[src/rtl/spi_master.sv]
// Single-frame SPI master, mode 0 (CPOL=0, CPHA=0), MSB first.
// SCLK runs at CLKFREQ/(2*HALF), where HALF = CLKFREQ/(2*SPIFREQ).
module spi_master #(
    parameter int WIDTH   = 8,
    parameter int CLKFREQ = 16,
    parameter int SPIFREQ = 2
) (
    input  logic             clk,
    input  logic             rst_n,
    input  logic             st,
    input  logic [WIDTH-1:0] din,
    input  logic             miso,
    output logic             sclk,
    output logic             mosi,
    output logic             cs_n,
    output logic [WIDTH-1:0] dout,
    output logic             busy,
    output logic             done
);

    // state | meaning
    // IDLE  | waiting for st; cs_n high, sclk low
    // LEAD  | cs_n low, sclk low for HALF clks (CS setup)
    // SHIFT | WIDTH bits, each HALF clks sclk high then HALF clks sclk low
    // DONE  | one clk: done pulse, dout updated, cs_n released
    typedef enum logic [1:0] {IDLE, LEAD, SHIFT, DONE} state_t;

    localparam int HALF = CLKFREQ / (2 * SPIFREQ);
    localparam int CW   = $clog2(HALF) + 1;
    localparam int BW   = $clog2(WIDTH) + 1;

    localparam logic [CW-1:0] CNT_LOAD = CW'(HALF - 1);
    localparam logic [BW-1:0] BIT_LAST = BW'(WIDTH - 1);

    state_t           state, state_n;
    logic [CW-1:0]    cnt, cnt_n;
    logic [BW-1:0]    bitc, bitc_n;
    logic [WIDTH-1:0] tx, tx_n;
    logic [WIDTH-1:0] rx, rx_n;
    logic [WIDTH-1:0] dout_n;
    logic             sclk_n, mosi_n, cs_n_n, busy_n, done_n;

    logic [WIDTH:0]   rx_ext;
    logic [WIDTH-1:0] rx_sh;
    logic [WIDTH-1:0] tx_sh;

    always_ff @(posedge clk or negedge rst_n) begin
        if (!rst_n) begin
            state <= IDLE;
            cnt   <= '0;
            bitc  <= '0;
            tx    <= '0;
            rx    <= '0;
            dout  <= '0;
            sclk  <= 1'b0;
            mosi  <= 1'b0;
            cs_n  <= 1'b1;
            busy  <= 1'b0;
            done  <= 1'b0;
        end else begin
            state <= state_n;
            cnt   <= cnt_n;
            bitc  <= bitc_n;
            tx    <= tx_n;
            rx    <= rx_n;
            dout  <= dout_n;
            sclk  <= sclk_n;
            mosi  <= mosi_n;
            cs_n  <= cs_n_n;
            busy  <= busy_n;
            done  <= done_n;
        end
    end

    // Outputs are registered, so transitions below take effect together with the state change.
    always_comb begin
        state_n = state;
        cnt_n   = cnt;
        bitc_n  = bitc;
        tx_n    = tx;
        rx_n    = rx;
        dout_n  = dout;
        sclk_n  = sclk;
        mosi_n  = mosi;
        cs_n_n  = cs_n;
        busy_n  = busy;
        done_n  = 1'b0;

        rx_ext  = {rx, miso};
        rx_sh   = rx_ext[WIDTH-1:0];
        tx_sh   = tx << 1;

        unique case (state)
            IDLE: begin
                if (st) begin
                    tx_n    = din;
                    rx_n    = '0;
                    mosi_n  = din[WIDTH-1];
                    cs_n_n  = 1'b0;
                    busy_n  = 1'b1;
                    cnt_n   = CNT_LOAD;
                    bitc_n  = '0;
                    state_n = LEAD;
                end
            end
            LEAD: begin
                if (cnt == '0) begin
                    sclk_n  = 1'b1;
                    rx_n    = rx_sh;
                    cnt_n   = CNT_LOAD;
                    state_n = SHIFT;
                end else begin
                    cnt_n = cnt - 1'b1;
                end
            end
            SHIFT: begin
                if (cnt != '0) begin
                    cnt_n = cnt - 1'b1;
                end else if (sclk) begin
                    // After the last bit the shifted-out word is all zeros, so mosi returns to 0.
                    sclk_n = 1'b0;
                    tx_n   = tx_sh;
                    mosi_n = tx_sh[WIDTH-1];
                    cnt_n  = CNT_LOAD;
                end else if (bitc == BIT_LAST) begin
                    dout_n  = rx;
                    done_n  = 1'b1;
                    cs_n_n  = 1'b1;
                    busy_n  = 1'b0;
                    state_n = DONE;
                end else begin
                    bitc_n = bitc + 1'b1;
                    sclk_n = 1'b1;
                    rx_n   = rx_sh;
                    cnt_n  = CNT_LOAD;
                end
            end
            DONE: begin
                state_n = IDLE;
            end
            default: begin
                state_n = IDLE;
            end
        endcase
    end

endmodule

[config.mk]
export PLATFORM = ihp-sg13g2
export DESIGN_NAME = spi_master
export DESIGN_NICKNAME = d
export VERILOG_FILES = /design/src/rtl/spi_master.sv
export SDC_FILE = /design/constraint.sdc
export NUM_CORES = 1
export LEC_CHECK = 0
export ABC_AREA = 1
export ABC_CLOCK_PERIOD_IN_PS = 1000
export BUFFER_PORTS_ARGS = -buffer_cell sg13g2_buf_4
export CAP_MARGIN = 20
export CELL_PAD_IN_SITES_DETAIL_PLACEMENT = 1
export CELL_PAD_IN_SITES_GLOBAL_PLACEMENT = 2
export CORE_MARGIN = 20
export CORE_UTILIZATION = 33
export CTS_CLUSTER_SIZE = 4
export DETAILED_ROUTE_END_ITERATION = 8
export GPL_TIMING_DRIVEN = 1
export PLACE_DENSITY = 0.84
export SYNTH_ARGS = -nofsm -noshare
export SYNTH_HDL_FRONTEND = slang
export SYNTH_SLANG_ARGS = --single-unit
[constraint.sdc]
create_clock -name clk -period 1 [get_ports clk]
set_input_delay 0.05 -clock clk [delete_from_list [all_inputs] [get_ports clk]]
set_output_delay 0.05 -clock clk [all_outputs]
set_load 0.02 [all_outputs]
==> impl_metrics.toml, run 1 <==
[final_layout]
multiInputGateArea_mm2 = 0.001276
diodes = 0
finish.instance_area_mm2 = 0.004144
nets = 300
finalCoreUtilization_pct = 44.57
fill_cells = 675
seqCellArea_mm2 = 0.001816
areaGrowthSynthToFinish_pct = 29.04
drive_gt1_share_pct = 26.30
instances_no_fill = 289

[synth]
yosys.cell_types.count = 17
synth_top_area_share_pct = 56.44
synth_area_leaders = "dfrbpq_1 56%, nand2_1 12%, o21ai_1 7.1%"
ys_ff_latch = 37
syn_nets = 225
yosysTopAreaCell = "dfrbpq_1"
ys_warn_count = 1
avgSynthCellArea_um2 = 15.08
postSynthCellCount = 213
yosysMostFrequentCell = "nand2_1"
synth_common_cells = "55 x nand2_1, 37 x dfrbpq_1, 25 x inv_1, 25 x o21ai_1, 18 x nor2_1"
ys.flop_type = "dfrbpq_1"
seq_area_frac_synth_pct = 56.44
syn-cell-area_mm2 = 0.003211

[setup_path]
r2r-end = "rx[3]"
r2r_cells = 8
critPathKind = "register to register"
path_delay_family = "simple AND/OR/NAND/NOR gates"
reg2reg_slack_ns = -0.01
crit_chain = "nor2_2 > nand3_1 > buf_1 > nand2_2 > nand3_1 > buf_8 > nand2_1 > nand2_1"
crit_path_end_kind = "register"
cp-start-kind = "register"
reg2reg_from = "cnt[1]"
critPathBufInv = 2
cp.arrival_ns = 1.12
cp_slowest_cell = "dfrbpq_2"
crit_fanout = 8
slowest_delay_ns = 0.19
cp_data_required_time_ns = 1.11

[outcome]
status = "finished with violations"
violations = "setup timing"

[clock_tree]
cts_buffer_depth = 2
cts_tree = "done"
clk_pin_slew_ns = 0.04
htree_levels = 3
clock_latency_ns = 0.23
root_buffer = "buf_4"
clock_sinks = 37
cts_inserted_buffers = 9

[timing]
slew_viol_final = 0
slew_headroom_pct = 90.60
drv_fanout = 0
setup_viol = 8
fmax_mhz = 989.0
final_critical_path_setup_slack_ns = -0.01114
fin_crit_ns = 1.011
whs_ns = 0.04210
finalHoldViolCount = 0
worstMarginPinSlew_ns = 0.2357
finalClockSkew_ns = 0.008046
grt_setup_unrepaired = "true"
period_share_pct = 101.1

[place]
portBuffers = 24
gp_congestion = 0.4756
dp_hpwl_um = 4647
placed_area_mm2 = 0.003785
dp_worst_setup_slack_ns = -0.1021
dp.cells = 268

[floorplan]
rows = 25
die-area_mm2 = 0.01922
tap-cell-count = 0
die_w_um = 138.7
core-area_mm2 = 0.009299
ios = 25
die_y_um = 138.7
start_util_pct = 34.54

[route]
antenna_left = 0
firstDrtPassIters = 4
wire_per_inst_um = 21.56
vias = 1551
drt-initial-drc-count = 45
route.detailed.drc = 0
wirelength_um = 6232
viasPerCell = 5.367

[power]
peakVddDrop_mv = 23.06
leakage_nw = 315.4
pwr_density_cell_mw_per_mm2 = 653.8

[global_routing]
overflow = 0
grt_max_degree = 9
grt_pass1_wl_um = 9806
metal2_usage_pct = 11.98
grtUsageTotal_pct = 4.544
use_metal3_pct = 6.838
antenna_found_initial = 0
grt.busiest_layer = "Metal2"
use_metal4_pct = 0
first_global_vias = 1678

[min_path]
hp-class = "input port to asynchronous set/reset pin"

[run]
maxCapViolCount = 0
[sequential cells by signal, summed over array words and instances, names as in the netlist]
signal / flops
done: 1
busy: 1
state: 2
cs_n: 1
cnt: 3
sclk: 1
rx: 8
mosi: 1
bitc: 4
dout: 8
tx: 7
[cells in the final DEF, fill, tap and decap left out, types with 3 or more instances in the layout]
cell and count:
nand2_1 41, buf_4 37, dfrbpq_1 35, buf_1 30, inv_1 27, o21ai_1 25
nand2_2 17, nand3_1 16, nor2_1 16, buf_2 8, nand2b_1 6, a21oi_1 6
nor3_1 5, nor2b_1 4, nor2_2 3
[per-stage QoR]
stage,power (mW),setup TNS [ns]
after floorplan,1.998,0
after global placement,2.047,-0.3017
after detailed placement,2.048,-0.9939
after CTS,2.730,-0.008345
after global routing,2.791,-1.912
final,2.709,-0.03501
[routing by layer]
metal | part of all wire, % | vias to the layer above | wire length (µm)
Metal1 | - | 861 | -
Metal2 | 60 | 680 | 3744
Metal3 | 39 | 10 | 2457
Metal4 | 0.50 | 0 | 31
Metal5 | 0 | - | 0
[report_power, final]
| part | internal [mW] | total [mW] | switching (mW) |
|---|---|---|---|
| Clock | 0.338 | 0.679 | 0.340 |
| Combinational | 0.0373 | 0.0705 | 0.0331 |
| Sequential | 1.96 | 1.96 | 0.00457 |
[what timing repair did]
action	in CTS	in global routing
setup buffers	3	5
gates resized for setup	4	29
hold endpoints to repair	1	0
hold buffers	1	0
pin swaps	3	7
endpoints found under the setup margin	20	35
[worst register-to-register path: stages, from the launching register on]
cell and delay (ns):
dfrbpq_2 0.19, nor2_2 0.09, nand3_1 0.15, buf_1 0.11, nand2_2 0.03, nand3_1 0.11
buf_8 0.13, nand2_1 0.04, nand2_1 0.04
[area by class of cell]
cell class / instances / share of cell area (%)
Timing Repair Buffer: 69 / 18.35
Clock inverter: 3 / 0.3940
Clock buffer: 9 / 3.152
Multi-Input combinational cell: 145 / 30.78
Sequential cell: 37 / 43.83
Inverter: 26 / 3.503
[cell families (layout without fill, tap and decap cells)]
group | after synthesis | after routing | share of synthesized area (%)
buffers and inverters | 31 | 107 | 6.271
DFF | 37 | 37 | 56.44
and+or+nand+nor | 111 | 111 | 27.46
AOI/OAI and AO/OA | 34 | 34 | 9.829
[worst max-delay path by stage]
stage	end	depth (start not counted)	from	slack [ns]
finish	rx[3]	8	cnt[1]	-0.01
global route	tx[3]	7	cnt[1]	-0.08
CTS	cnt[2]	6	state[1]	-0.008
detailed placement	rx[2]	6	cnt[0]	-0.10
global placement	rx[3]	8	state[0]	-0.03
floorplan	rx[0]	6	state[1]	0.02
Power figures use the tool's default switching activity.
==> run 2: changes to the inputs <==
--- a/config.mk
+++ b/config.mk
@@ -8,15 +8,15 @@
 export ABC_AREA = 1
 export ABC_CLOCK_PERIOD_IN_PS = 1000
 export BUFFER_PORTS_ARGS = -buffer_cell sg13g2_buf_4
-export CAP_MARGIN = 20
+export CAP_MARGIN = 10
 export CELL_PAD_IN_SITES_DETAIL_PLACEMENT = 1
 export CELL_PAD_IN_SITES_GLOBAL_PLACEMENT = 2
-export CORE_MARGIN = 20
 export CORE_UTILIZATION = 33
 export CTS_CLUSTER_SIZE = 4
 export DETAILED_ROUTE_END_ITERATION = 8
 export GPL_TIMING_DRIVEN = 1
 export PLACE_DENSITY = 0.84
+export SETUP_SLACK_MARGIN = 0.02
 export SYNTH_ARGS = -nofsm -noshare
 export SYNTH_HDL_FRONTEND = slang
 export SYNTH_SLANG_ARGS = --single-unit
==> impl_metrics.toml, run 2 (synthesis gave the netlist of run 1 again) <==
[outcome]
status = "complete, no violations"

[place]
portBuffers = 24
gp_congestion = 0.4540
dp_worst_setup_slack_ns = -0.1109
dp.cells = 261
dp_hpwl_um = 4460

[route]
antenna_left = 0
firstDrtPassIters = 4
wirelength_um = 6143
vias = 1567
wl_metal4_um = 71
drt-initial-drc-count = 68
dr_wl_metal3_um = 2554
highest_layer = "Metal4"
route.detailed.drc = 0
wire_per_inst_um = 21.71
viasPerCell = 5.537
wl_metal2_um = 3518

[clock_tree]
htree_levels = 3
clock_sinks = 37
cts_tree = "done"
clock_latency_ns = 0.23
root_buffer = "buf_4"
cts_inserted_buffers = 9
clk_pin_slew_ns = 0.05
cts_buffer_depth = 2

[power]
swShare_pct = 14.14
internal_power_mw = 2.332
combPwrFrac_pct = 2.6
leakage_nw = 317.7
peakVddDrop_mv = 6.853
p_sw_mw = 0.3842
seqPwrFrac_pct = 72.2
pwr_density_cell_mw_per_mm2 = 661.6
p_clk_share_pct = 25.2
finalPower_mw = 2.717

[timing]
drv_fanout = 0
final_critical_path_setup_slack_ns = 0.03365
slew_headroom_pct = 90.88
period_share_pct = 96.64
slew_viol_final = 0
finalClockSkew_ns = 0.007905
finalHoldViolCount = 0
fin_crit_ns = 0.9664
fmax_mhz = 1035
grt_setup_unrepaired = "true"
setup_viol = 0
worstMarginPinSlew_ns = 0.2286

[final_layout]
layout_common_cells = "46 x nand2_1, 37 x buf_4, 31 x dfrbpq_1, 27 x inv_1, 25 x o21ai_1"
areaGrowthSynthToFinish_pct = 27.85
drive_gt1_share_pct = 27.21
layout_commonest_cell = "nand2_1"
instances_no_fill = 283
diodes = 0
largestRegisters = "dout: 8 flops, rx: 8 flops, tx: 7 flops"
nets = 294
fill_cells = 659
seqCellArea_mm2 = 0.001823
multiInputGateArea_mm2 = 0.001265

[floorplan]
core-area_mm2 = 0.009253
die-area_mm2 = 0.01786
rows = 25
tap-cell-count = 0
die_y_um = 133.7
ios = 25
die_w_um = 133.7
start_util_pct = 34.71

[setup_path]
slowest_delay_ns = 0.21
crit_path_end_kind = "register"
crit_chain = "o21ai_1 > buf_2 > nand2_2 > nand3_1 > buf_4 > nand2_1 > nand2_1"
cp_slowest_cell = "dfrbpq_2"
crit_fanout = 6
cp-start-kind = "register"
crit_path_frequent_cell = "nand2_1"
cp.arrival_ns = 1.08
cp_data_required_time_ns = 1.11
critPathKind = "register to register"

[global_routing]
antenna_found_initial = 0
grt_pass1_wl_um = 9849
overflow = 0
grtUsageTotal_pct = 4.994
first_global_vias = 1725
grt_max_degree = 9

[min_path]
hp-class = "input port to register"

[run]
maxCapViolCount = 0
## run 2: changes by cell type in the layout (fill, tap and decap cells not counted), moves of 2 or more
cell / previous run / this run
buf_1: 30 / 23
dfrbpq_1: 35 / 31
dfrbpq_2: 2 / 6
inv_2: 2 / 0
inv_4: 0 / 2
nand2_1: 41 / 46
nand2_2: 17 / 12
## run 2: area by class of cell
cell class	instances	share of cell area, %
Clock inverter	3	0.3977
Timing Repair Buffer	63	17.50
Sequential cell	37	44.41
Multi-Input combinational cell	145	30.80
Clock buffer	9	3.182
Inverter	26	3.712
## run 2: worst paths after layout
path | start | endpoint | slack (ns) | cells after the start
setup / recovery | state[1] | rx[1] | 0.03 | 7
max in group asynchronous | rst_n | cs_n | 0.69 | 2
hold reg to reg | rx[5] | rx[5] | 0.29 | 2
setup reg to reg | state[1] | rx[1] | 0.03 | 7
min in group asynchronous | rst_n | tx[0] | 0.18 | 2
hold / removal | din[2] | tx[2] | 0.04 | 3
## run 2: through the flow
step | hold slack (ns) | utilization (%) | area (µm²) | setup TNS, ns
after detailed placement | 0.2331 | 40.63 | 3759 | -0.8821
after CTS | 0.02734 | 42.76 | 3957 | -0.2482
final | 0.03515 | 44.37 | 4106 | 0
after floorplan | 0.1470 | - | 3211 | 0
after global routing | 0.02148 | 44.37 | 4106 | -0.3728
after global placement | 0.2294 | 40.63 | 3759 | -0.4567
## run 2: power by group through the flow
stage | Clock (mW) | Sequential [mW] | Combinational, mW
6_report | 0.685 | 1.96 | 0.0703
5_1_grt | 0.774 | 1.96 | 0.0788
4_1_cts | 0.713 | 1.96 | 0.0712
3_5_place_dp | 0 | 1.98 | 0.0679
3_3_place_gp | 0 | 1.98 | 0.0669
2_1_floorplan | 0 | 1.98 | 0.0167
## run 2: repair_timing
action / 4_1_cts / 5_1_grt
hold endpoints to repair: 1 / 0
gates cloned: 0 / 0
resized for setup: 5 / 29
setup buffers: 2 / 7
hold buffers: 1 / 0
endpoints found under the setup margin: 28 / 35
pin swaps: 0 / 12
## run 2: metal layers
metal | up-vias | GRT usage, %
Metal5 | - | 0
Metal4 | 0 | 0
Metal3 | 14 | 7.739
Metal2 | 707 | 12.84
Metal1 | 846 | -
## run 2: critical path: cells and delay by family, from the launching register on
kind                   cells  cell delay, ns
and+or+nand+nor            4            0.24
DFF                        1            0.21
AOI/OAI and AO/OA          1            0.13
buffers and inverters      2            0.28
